<file path="src/rtl/seg_value_encoder.sv">
// Converts a binary value (0..99) into a registered two-digit seven-segment pattern.
// The conversion is iterative double dabble, followed by one registered encode step.
module seg_value_encoder #(
    parameter int WIDTH    = 7,
    parameter int BLANK_LZ = 1
) (
    input  logic             clk,
    input  logic             rst,
    input  logic             load,
    input  logic [WIDTH-1:0] value,
    output logic [13:0]      both7seg,
    output logic             busy,
    output logic             done
);

    typedef enum logic [1:0] {
        ST_IDLE  = 2'd0,
        ST_SHIFT = 2'd1,
        ST_ENC   = 2'd2
    } state_t;

    localparam logic [2:0] LAST_BIT = 3'(WIDTH - 1);

    state_t           state_r;
    state_t           state_s;
    logic [WIDTH-1:0] shreg_r;
    logic [9:0]       scratch_r;
    logic [9:0]       adj_s;
    logic [2:0]       bit_cnt_r;
    logic [13:0]      seg_r;
    logic [13:0]      seg_s;
    logic             busy_r;
    logic             done_r;

    function automatic logic [3:0] add3(input logic [3:0] nib);
        if (nib >= 4'd5) begin
            add3 = nib + 4'd3;
        end else begin
            add3 = nib;
        end
    endfunction

    function automatic logic [6:0] seg7(input logic [3:0] dig);
        case (dig)
            4'd0:    seg7 = 7'h3F;
            4'd1:    seg7 = 7'h06;
            4'd2:    seg7 = 7'h5B;
            4'd3:    seg7 = 7'h4F;
            4'd4:    seg7 = 7'h66;
            4'd5:    seg7 = 7'h6D;
            4'd6:    seg7 = 7'h7D;
            4'd7:    seg7 = 7'h07;
            4'd8:    seg7 = 7'h7F;
            4'd9:    seg7 = 7'h6F;
            default: seg7 = 7'h00;
        endcase
    endfunction

    // Add-3 correction of the BCD digits ahead of the next shift; hundreds never exceeds 1.
    always_comb begin
        adj_s = {scratch_r[9:8], add3(scratch_r[7:4]), add3(scratch_r[3:0])};
    end

    // Segment pattern for the finished BCD result: dash on overflow, optional blank tens.
    always_comb begin
        seg_s = 14'h0000;
        if (scratch_r[9:8] != 2'd0) begin
            seg_s = 14'h2040;
        end else if ((BLANK_LZ != 0) && (scratch_r[7:4] == 4'd0)) begin
            seg_s = {7'h00, seg7(scratch_r[3:0])};
        end else begin
            seg_s = {seg7(scratch_r[7:4]), seg7(scratch_r[3:0])};
        end
    end

    // Next-state logic of the conversion sequencer.
    always_comb begin
        state_s = state_r;
        case (state_r)
            ST_IDLE: begin
                if (load) begin
                    state_s = ST_SHIFT;
                end else begin
                    state_s = ST_IDLE;
                end
            end
            ST_SHIFT: begin
                if (bit_cnt_r == LAST_BIT) begin
                    state_s = ST_ENC;
                end else begin
                    state_s = ST_SHIFT;
                end
            end
            ST_ENC:  state_s = ST_IDLE;
            default: state_s = ST_IDLE;
        endcase
    end

    // State register.
    always_ff @(posedge clk) begin
        if (rst) begin
            state_r <= ST_IDLE;
        end else begin
            state_r <= state_s;
        end
    end

    // Datapath and registered outputs; the display register only changes on the encode edge.
    always_ff @(posedge clk) begin
        if (rst) begin
            shreg_r   <= '0;
            scratch_r <= 10'd0;
            bit_cnt_r <= 3'd0;
            seg_r     <= 14'h0000;
            busy_r    <= 1'b0;
            done_r    <= 1'b0;
        end else begin
            done_r <= 1'b0;
            case (state_r)
                ST_IDLE: begin
                    if (load) begin
                        shreg_r   <= value;
                        scratch_r <= 10'd0;
                        bit_cnt_r <= 3'd0;
                        busy_r    <= 1'b1;
                    end
                end
                ST_SHIFT: begin
                    {scratch_r, shreg_r} <= {adj_s[8:0], shreg_r, 1'b0};
                    bit_cnt_r            <= bit_cnt_r + 3'd1;
                end
                ST_ENC: begin
                    seg_r  <= seg_s;
                    done_r <= 1'b1;
                    busy_r <= 1'b0;
                end
                default: begin
                    busy_r <= 1'b0;
                end
            endcase
        end
    end

    assign both7seg = seg_r;
    assign busy     = busy_r;
    assign done     = done_r;

endmodule

</file>
<file path="config.mk">
export PLATFORM = asap7
export DESIGN_NAME = seg_value_encoder
export DESIGN_NICKNAME = d
export VERILOG_FILES = /design/src/rtl/seg_value_encoder.sv
export SDC_FILE = /design/constraint.sdc
export NUM_CORES = 1
export LEC_CHECK = 0
export ABC_AREA = 1
export BUFFER_PORTS_ARGS = -buffer_cell BUFx2_ASAP7_75t_R
export CORE_MARGIN = 2
export CORE_UTILIZATION = 43
export CORNER = TC
export CTS_CLUSTER_DIAMETER = 30
export CTS_CLUSTER_SIZE = 24
export DETAILED_ROUTE_END_ITERATION = 10
export PLACE_DENSITY = 0.67
export SLEW_MARGIN = 20
export SYNTH_ARGS = -nofsm -noshare
export SYNTH_HDL_FRONTEND = slang
export SYNTH_SLANG_ARGS = --single-unit
</file>
<file path="constraint.sdc">
# times in ps, capacitances in fF
create_clock -name clk -period 840 [get_ports clk]
set_clock_uncertainty 20 [all_clocks]
set_input_delay 84 -clock clk [delete_from_list [all_inputs] [get_ports clk]]
set_output_delay 84 -clock clk [all_outputs]
set_load 5 [all_outputs]
</file>
==> flow_metrics.env, run 1 <==
export IMPL_die_h_um=13.4
export IMPL_min_delay_path_class="input pin to flip-flop"
export IMPL_buffers_added_on_ports=25
export IMPL_initial_utilization_pct=44.3
export IMPL_critical_path_arrival_ps=429
export IMPL_max_freq_mhz=2460
export IMPL_via_count=2285
export IMPL_static_leakage_power_nw=38.5
export IMPL_synth_top_cell_area_share_pct=39.9
export IMPL_power_per_cell_area_mw_per_mm2=3020
export IMPL_worst_hold_path_endpoint="shreg_r[5]"
export IMPL_drt_first_pass_iters=2
export IMPL_setup_tns_final_ps=0
export IMPL_final_max_slew_viol_count=0
export IMPL_cp_end_kind="flip-flop"
export IMPL_final_estimated_routing_congestion_in_global_placement=0.535
export IMPL_drt_total_wl_um=573
export IMPL_drc_errors_left=0
export IMPL_root_buffer="BUFx2"
export IMPL_h_tree_depth=2
export IMPL_post_synth_top_area_cell="DFFHQNx1"
export IMPL_die_w_um=13.4
export IMPL_syn2layout_area_growth_pct=8.67
export IMPL_finalHoldViolations=0
export IMPL_synth_seq_cells=52
export IMPL_worstSetupStartpoint="state_r[0]"
export IMPL_ioPinCount=26
export IMPL_postCtsHoldBufs=0
export IMPL_sequential_cell_area_um2=15.2
export IMPL_cts_tree="built"
export IMPL_cts_repair_timing_setup_buffer_count=0
export IMPL_dominant_combinational_cell_family_by_area_after_synthesis="compound AO/OA/AOI/OAI gates"
export IMPL_synth_fp_nets=316
export IMPL_number_of_global_route_vias_before_repair=2224
export IMPL_yosysSeqAreaShare_pct=39.9
export IMPL_clk_path_buf_depth=2
export IMPL_synth_fa_ha_area_share_pct=0
export IMPL_max_slew_margin_rel_pct=51.3
export IMPL_antenna_diode_count=0
export IMPL_rsz0062_at_grt="false"
export IMPL_design_final_nets=333
export IMPL_hold_path_startpoint="value[5]"
export IMPL_slowest_stage="DFFHQNx1"
export IMPL_worstRegToRegCells=9
export IMPL_synth_xor_area_share_pct=1.27
export IMPL_multi_input_gate_area_in_the_final_layout_um2=18.9
export IMPL_cp_common_cell="INVx1"
export IMPL_synthesis_area_um2=38.0
export IMPL_numCtsBuffers=5
export IMPL_reg2reg_from="state_r[0]"
export IMPL_overflow=0
export IMPL_period_needed_ps=407
export IMPL_gr_usage_all_layers_pct=4.05
export IMPL_path_cells="INVx1 > OAI21x1 > AND2x2 > INVx1 > AOI21x1 > INVx1 > AOI21x1 > OAI21x1 > NAND2x1"
export IMPL_fillers=455
export IMPL_synth_warnings=1
export IMPL_final_standard_cell_utilization_of_the_core_pct=48.2
export IMPL_period_share_pct=48.4
export IMPL_synthesis_instances=306
export IMPL_max_cap_violations=0
export IMPL_synth_area_leaders="DFFHQNx1, OAI21x1, INVx1"
export IMPL_synth_simple_gate_area_share_pct=22.7
export IMPL_synthesis_area_per_instance_um2=0.124
export IMPL_setup_slack_on_the_worst_flop_to_flop_path_ps=433
export IMPL_core_area_um2=85.8
export IMPL_core_rowCount=34
export IMPL_drt_vias_per_instance=5.83
export IMPL_vdd_ir_drop_max_mv=0.796
export IMPL_synth_compound_area_share_pct=25.6
export IMPL_worst_setup_hold_path_clk_slew_ps=49
export IMPL_crit_required_ps=862
export IMPL_clock_network_latency_to_the_later_pin_of_the_worst_skew_pair_ps=59
export IMPL_critical_path_class="flip-flop to flip-flop"
export IMPL_status="finished, final reports clean"
export IMPL_detailedRoute_firstIterationViolations=37
export IMPL_die_area_um2=180
export IMPL_synthDistinctLibCells=26
export IMPL_start_kind="flip-flop"
export IMPL_layout_drive_gt1_share_pct=24.4
export IMPL_critPathMaxFanout=15
export IMPL_worst_slew_pin_slew_ps=156
export IMPL_cts_sinks=52
export IMPL_antenna_left=0
export IMPL_grt_start_max_net_pins=23
export IMPL_number_of_cells_on_the_worst_hold_path=3
export IMPL_dp_hpwl_um=437
export IMPL_routed_len_inst_um=1.46
export IMPL_critical_path_max_stage_delay_ps=84
export IMPL_wire_length_of_the_first_global_routing_pass_um=982
export IMPL_resized_gates_after_cts=0
export IMPL_finalSetupViolCount=0
-- layer usage --
| layer | part of all wire, % | vias to the layer above | GRT usage [%] | wire length, um |
|---|---|---|---|---|
| M5 | 3.0 | 0 | 1.08 | 17 |
| M1 | - | 1009 | - | - |
| M7 | 0 | - | 0 | 0 |
| M6 | 0 | 0 | 0 | 0 |
| M4 | 6.6 | 21 | 1.48 | 38 |
| M3 | 49 | 80 | 8.16 | 280 |
| M2 | 41 | 1175 | 8.90 | 237 |
-- how the worst max path moves through the flow --
stage | end | depth (start not counted)
after floorplan | flip-flop | 9
after global placement | flip-flop | 7
after detailed placement | flip-flop | 7
after CTS | flip-flop | 9
after global routing | flip-flop | 9
final | flip-flop | 9
-- power breakdown --
group	switching, W	total, W	internal, W
combinational	0.00000649	0.0000109	0.00000435
sequential	0.00000125	0.0000759	0.0000746
clock	0.0000237	0.0000378	0.0000141
-- cell usage in the layout (no fill, tap or decap), drive strengths merged --
cell	count
BUF	32
AOI21	18
AO22	6
AO32	8
OAI21	25
XOR2	3
INV	60
AO21	10
DFFHQN	52
NOR2	22
OR3	5
NAND2	32
OA211	2
AOI221	3
NAND3	1
AND2	22
NOR3	2
OAI22	1
AND3	9
OA21	11
-- cell usage after synthesis (all sizes together) --
| master | instances |
|---|---|
| AND2 | 22 |
| AND3 | 9 |
| AO21 | 10 |
| AO22 | 6 |
| AO32 | 8 |
| AOI21 | 18 |
| AOI221 | 3 |
| BUF | 15 |
| DFFHQN | 52 |
| INV | 59 |
| NAND2 | 32 |
| NAND3 | 1 |
| NOR2 | 22 |
| NOR3 | 2 |
| OA21 | 11 |
| OA211 | 2 |
| OAI21 | 25 |
| OAI22 | 1 |
| OR3 | 5 |
| XOR2 | 3 |
-- layout make-up --
| class | count | share of cell area, % |
|---|---|---|
| inverter | 59 | 6.49 |
| clock buffer | 7 | 1.66 |
| timing repair buffer | 25 | 4.41 |
| multi-input combinational | 180 | 45.6 |
| clock inverter | 1 | 0.282 |
| sequential | 52 | 36.7 |
| tap | 68 | 4.80 |
-- worst max-delay path: cells and delay by family (launching register included) --
kind | cells | cell delay (ps)
flops | 1 | 84
simple gates | 2 | 54
buf+inv | 3 | 77
compound gates | 4 | 147
-- cells by family (layout without fill, tap and decap cells) --
logic type,Yosys count,after routing
compound gates,84,84
simple gates,93,93
flops,52,52
xor+xnor,3,3
buf+inv,74,92
-- metrics by stage --
stage | instances | instance area [um2] | hold WS, ps | power [W] | worst slack [ps]
floorplan | 306 | 38.0 | 32.5 | 0.0000892 | 505
global placement | 384 | 40.5 | 33.8 | 0.0000901 | 429
detailed placement | 384 | 40.5 | 34.7 | 0.0000902 | 427
CTS | 392 | 41.3 | 19.3 | 0.000125 | 436
global route | 392 | 41.3 | 18.7 | 0.000128 | 414
finish | 392 | 41.3 | 19.6 | 0.000125 | 433
(Power assumes the default switching activity.)
==> run 2: changes to the inputs <==
--- a/config.mk
+++ b/config.mk
@@ -13,7 +13,7 @@
 export CTS_CLUSTER_DIAMETER = 30
 export CTS_CLUSTER_SIZE = 24
 export DETAILED_ROUTE_END_ITERATION = 10
-export PLACE_DENSITY = 0.67
+export PLACE_DENSITY = 0.69
 export SLEW_MARGIN = 20
 export SYNTH_ARGS = -nofsm -noshare
 export SYNTH_HDL_FRONTEND = slang
==> constraint.sdc (replaced) <==
# times in ps, capacitances in fF
create_clock -name clk -period 340 [get_ports clk]
set_clock_uncertainty 20 [all_clocks]
set_input_delay 34 -clock clk [delete_from_list [all_inputs] [get_ports clk]]
set_output_delay 34 -clock clk [all_outputs]
set_load 5 [all_outputs]
==> flow_metrics.env, run 2 (synthesized netlist as in run 1, its figures left out) <==
export IMPL_status="finished, final reports clean"
export IMPL_die_w_um=13.4
export IMPL_postCtsHoldBufs=18
export IMPL_drc_errors_left=0
export IMPL_critical_path_max_stage_delay_ps=83
export IMPL_final_standard_cell_utilization_of_the_core_pct=51.0
export IMPL_drt_first_pass_iters=2
export IMPL_cts_tree="built"
export IMPL_power_per_cell_area_mw_per_mm2=7220
export IMPL_finalHoldViolations=0
export IMPL_antenna_diode_count=0
export IMPL_antenna_left=0
export IMPL_die_h_um=13.4
export IMPL_overflow=0
export IMPL_detailedRoute_firstIterationViolations=89
export IMPL_setup_tns_final_ps=0
export IMPL_initial_utilization_pct=44.3
export IMPL_period_share_pct=95.5
export IMPL_via_count=2493
export IMPL_cts_repair_timing_setup_buffer_count=0
export IMPL_final_cell_mix="INVx1, DFFHQNx1, BUFx2"
export IMPL_number_of_cells_on_the_worst_hold_path=5
export IMPL_gr_usage_all_layers_pct=4.36
export IMPL_worst_setup_hold_path_clk_slew_ps=49
export IMPL_worst_slew_pin_slew_ps=92.5
export IMPL_worst_hold_path_endpoint="shreg_r[4]"
export IMPL_routed_len_inst_um=1.45
export IMPL_mostFrequentLayoutCell="INVx1"
export IMPL_total_length_of_routed_m4_wires_um=35
export IMPL_rsz0062_at_grt="false"
export IMPL_numCtsBuffers=5
export IMPL_slowest_stage="DFFHQNx1"
export IMPL_cp_end_kind="flip-flop"
export IMPL_die_area_um2=180
export IMPL_dp_hpwl_um=465
export IMPL_clk_path_buf_depth=2
export IMPL_topRoutingLayerUsed="M5"
export IMPL_syn2layout_area_growth_pct=15.1
export IMPL_design_final_nets=364
export IMPL_max_freq_mhz=3080
export IMPL_layout_drive_gt1_share_pct=31.0
export IMPL_core_rowCount=34
export IMPL_setup_slack_on_the_worst_flop_to_flop_path_ps=15
export IMPL_ioPinCount=26
export IMPL_min_delay_path_class="input pin to flip-flop"
export IMPL_buffers_added_on_ports=25
export IMPL_cts_sinks=52
export IMPL_finalSetupViolCount=0
export IMPL_root_buffer="BUFx2"
export IMPL_final_max_slew_viol_count=0
export IMPL_final_estimated_routing_congestion_in_global_placement=0.544
export IMPL_reg2reg_from="state_r[1]"
export IMPL_routed_wl_m3_um=301
export IMPL_critical_path_arrival_ps=349
export IMPL_worstRegToRegCells=6
export IMPL_resized_gates_after_cts=0
export IMPL_static_leakage_power_nw=41.8
export IMPL_drt_total_wl_um=615
export IMPL_max_slew_margin_rel_pct=71.1
export IMPL_dp_worst_setup_slack_ps=23.2
export IMPL_wl_m2_um=254
export IMPL_critPathMaxFanout=10
export IMPL_vdd_ir_drop_max_mv=2.03
export IMPL_critical_path_class="flip-flop to flip-flop"
export IMPL_crit_required_ps=365
export IMPL_path_cells="OAI21x1 > AND2x2 > INVx1 > AOI21x1 > OR3x1 > NAND2x1"
export IMPL_grt_start_max_net_pins=17
export IMPL_number_of_global_route_vias_before_repair=2396
export IMPL_wire_length_of_the_first_global_routing_pass_um=1060
export IMPL_hold_path_startpoint="value[4]"
export IMPL_core_area_um2=85.8
export IMPL_max_cap_violations=0
export IMPL_h_tree_depth=2
export IMPL_clock_network_latency_to_the_later_pin_of_the_worst_skew_pair_ps=60
export IMPL_start_kind="flip-flop"
export IMPL_drt_vias_per_instance=5.89
export IMPL_period_needed_ps=325
export IMPL_timing_final_ws_setup_ps=15.2
-- run 2: cell count changes in the layout (fill, tap and decap cells not counted) --
cell	delta
BUFx3	+13
BUFx2	+18
-- run 2: cell type report --
cell class                      instances  area (um2)
Multi-Input combinational cell        180        18.9
Tap cell                               68        1.98
Timing Repair Buffer                   56        4.27
Clock buffer                            7       0.685
Sequential cell                        52        15.2
Inverter                               59        2.68
Fill cell                             436        42.0
Clock inverter                          1       0.117
-- run 2: worst max-delay path: cells and delay by family, from the launching register on --
kind	cells	cell delay, ps
AND/OR/NAND/NOR	3	121
flip-flops	1	83
AO/OA/AOI/OAI	2	73
buffers and inverters	1	10
-- run 2: per-stage QoR --
step           power, W  cells  hold slack [ps]  area (um2)
3_3_place_gp   0.000225    397             37.5        41.6
5_1_grt        0.000324    423             1.19        43.8
2_1_floorplan  0.000220    306             23.4        38.0
6_report       0.000316    423             3.51        43.8
4_1_cts        0.000317    423             1.39        43.8
3_5_place_dp   0.000225    397             37.6        41.6
-- run 2: where the power goes --
| part | total, W | switching (W) | internal, W |
|---|---|---|---|
| Combinational | 0.0000335 | 0.0000180 | 0.0000155 |
| Sequential | 0.000187 | 0.00000252 | 0.000184 |
| Clock | 0.0000955 | 0.0000606 | 0.0000349 |
-- run 2: worst max path at each step --
stage	start	end	slack, ps	depth (start not counted)
floorplan	state_r[1]	flip-flop	5	9
global placement	state_r[1]	flip-flop	27	6
detailed placement	state_r[1]	flip-flop	23	7
CTS	state_r[1]	flip-flop	15	6
global route	state_r[1]	flip-flop	2	8
finish	state_r[1]	flip-flop	15	6
-- run 2: layer usage --
layer  GRT usage, %  up-vias
M7                0        -
M6                0        0
M5             1.49        0
M4             1.43       26
M3             8.76       87
M2             9.44     1309
M1                -     1071
==> run 3: changes to the inputs <==
--- a/config.mk
+++ b/config.mk
@@ -8,12 +8,12 @@
 export ABC_AREA = 1
 export BUFFER_PORTS_ARGS = -buffer_cell BUFx2_ASAP7_75t_R
 export CORE_MARGIN = 2
-export CORE_UTILIZATION = 43
+export CORE_UTILIZATION = 54
 export CORNER = TC
 export CTS_CLUSTER_DIAMETER = 30
 export CTS_CLUSTER_SIZE = 24
 export DETAILED_ROUTE_END_ITERATION = 10
-export PLACE_DENSITY = 0.69
+export PLACE_DENSITY = 0.82
 export SLEW_MARGIN = 20
 export SYNTH_ARGS = -nofsm -noshare
 export SYNTH_HDL_FRONTEND = slang
==> flow_metrics.env, run 3 (synthesized netlist as in run 1, its figures left out) <==
export IMPL_power_per_cell_area_mw_per_mm2=6990
export IMPL_die_h_um=12.4
export IMPL_root_buffer="BUFx2"
export IMPL_core_rowCount=30
export IMPL_clock_network_latency_to_the_later_pin_of_the_worst_skew_pair_ps=59
export IMPL_min_delay_path_class="input pin to flip-flop"
export IMPL_place_inst=387
export IMPL_rsz0062_at_grt="false"
export IMPL_drt_vias_per_instance=6.00
export IMPL_clk_path_buf_depth=2
export IMPL_h_tree_depth=2
export IMPL_design_final_nets=364
export IMPL_max_freq_mhz=3040
export IMPL_m3_routing_resource_usage_after_global_routing_pct=10.3
export IMPL_cp_depth=8
export IMPL_routed_wl_m3_um=309
export IMPL_antenna_left=0
export IMPL_wire_length_of_the_first_global_routing_pass_um=1010
export IMPL_critPathMaxFanout=7
export IMPL_via_count=2488
export IMPL_multi_input_gate_area_in_the_final_layout_um2=18.9
export IMPL_mostFrequentLayoutCell="INVx1"
export IMPL_core_area_um2=67.4
export IMPL_final_standard_cell_utilization_of_the_core_pct=64.5
export IMPL_slowest_stage="DFFHQNx1"
export IMPL_grt_start_max_net_pins=17
export IMPL_sequential_cell_area_um2=15.2
export IMPL_total_length_of_routed_m4_wires_um=39
export IMPL_drt_total_wl_um=615
export IMPL_detailedRoute_firstIterationViolations=52
export IMPL_finalHoldViolations=0
export IMPL_worst_setup_hold_path_clk_slew_ps=48
export IMPL_status="finished, final reports clean"
export IMPL_post_dp_cell_area_um2=41.2
export IMPL_fillers=374
export IMPL_vdd_ir_drop_max_mv=2.19
export IMPL_number_of_cells_on_the_worst_hold_path=3
export IMPL_syn2layout_area_growth_pct=14.3
export IMPL_final_max_slew_viol_count=0
export IMPL_cp_end_kind="flip-flop"
export IMPL_critical_path_max_stage_delay_ps=83
export IMPL_worst_hold_path_endpoint="both7seg[6]"
export IMPL_max_cap_violations=0
export IMPL_critical_path_class="flip-flop to flip-flop"
export IMPL_die_area_um2=153
export IMPL_critical_path_arrival_ps=353
export IMPL_start_kind="flip-flop"
export IMPL_period_share_pct=96.9
export IMPL_finalInstanceArea_um2=43.4
export IMPL_gr_usage_m2_pct=10.5
export IMPL_worst_slew_pin_slew_ps=89.1
export IMPL_wl_m2_um=245
export IMPL_setup_tns_final_ps=0
export IMPL_ioPinCount=26
export IMPL_cts_tree="built"
export IMPL_drt_first_pass_iters=2
export IMPL_layout_drive_gt1_share_pct=31.0
export IMPL_hold_path_startpoint="rst"
export IMPL_critical_path_top_delay_family="simple AND/OR/NAND/NOR gates"
export IMPL_setup_slack_on_the_worst_flop_to_flop_path_ps=11
export IMPL_cts_sinks=52
export IMPL_buffers_added_on_ports=25
export IMPL_crit_required_ps=363
export IMPL_antenna_diode_count=0
export IMPL_period_needed_ps=329
export IMPL_resized_gates_after_cts=0
export IMPL_dp_hpwl_um=467
export IMPL_critical_path_buf_inv_count=2
export IMPL_routed_len_inst_um=1.48
export IMPL_worstRegToRegCells=8
export IMPL_path_cells="INVx4 > NOR2x2 > INVx4 > NOR2x1 > NAND2x1 > AO21x1 > OR3x1 > NAND2x1"
export IMPL_reg2reg_from="state_r[1]"
export IMPL_drc_errors_left=0
export IMPL_finalSetupViolCount=0
export IMPL_static_leakage_power_nw=41.6
export IMPL_initial_utilization_pct=56.4
export IMPL_final_instance_count_excl_fill=415
export IMPL_groute_layer_m4_usage_pct=1.60
export IMPL_final_estimated_routing_congestion_in_global_placement=0.557
export IMPL_max_slew_margin_rel_pct=72.2
export IMPL_number_of_global_route_vias_before_repair=2353
export IMPL_final_cell_mix="INVx1, DFFHQNx1, BUFx2"
export IMPL_die_w_um=12.4
export IMPL_gr_peak_layer="M2"
export IMPL_numCtsBuffers=5
export IMPL_gr_usage_all_layers_pct=4.94
export IMPL_overflow=0
run 3: power by group:
part           switching (W)  internal, W
sequential        0.00000260     0.000184
combinational      0.0000183    0.0000157
clock              0.0000591    0.0000237
run 3: routing by layer:
metal	up-vias	part of all wire (%)
M6	0	0
M2	1302	40
M5	0	3.4
M7	-	0
M4	23	6.3
M1	1071	-
M3	92	50
run 3: worst register-to-register path, delay by kind of cell (launching register included):
kind	cells	stage delay [ps]
AOI/OAI and AO/OA	1	33
buffers and inverters	2	38
DFF	1	83
and+or+nand+nor	5	141
run 3: repair_timing:
action,CTS,global route
hold buffers,18,0
setup buffers,0,2
hold endpoints to repair,11,0
endpoints found under the setup margin,0,5
run 3: through the flow:
| step | setup WS [ps] | hold slack (ps) | power, W |
|---|---|---|---|
| final | 10.6 | 2.77 | 0.000304 |
| after CTS | 12.8 | 3.35 | 0.000304 |
| after detailed placement | 16.8 | 35.9 | 0.000225 |
| after global placement | 21.5 | 36.0 | 0.000224 |
| after floorplan | 5.50 | 23.4 | 0.000220 |
| after global routing | 3.37 | 0.664 | 0.000311 |
run 3: area by class of cell:
type / count / share of cell area (%)
timing repair buffer: 56 / 9.97
sequential: 52 / 34.9
inverter: 59 / 6.18
clock inverter: 2 / 0.403
clock buffer: 6 / 1.11
multi-input combinational: 180 / 43.4
tap: 60 / 4.03
run 3: worst max path at each step:
| stage | startpoint | endpoint | slack (ps) |
|---|---|---|---|
| 3_3_place_gp | state_r[1] | flip-flop | 21 |
| 4_1_cts | state_r[1] | flip-flop | 13 |
| 3_5_place_dp | state_r[1] | shreg_r[3] | 17 |
| 6_report | state_r[1] | flip-flop | 11 |
| 5_1_grt | state_r[1] | flip-flop | 3 |
| 2_1_floorplan | state_r[1] | flip-flop | 5 |
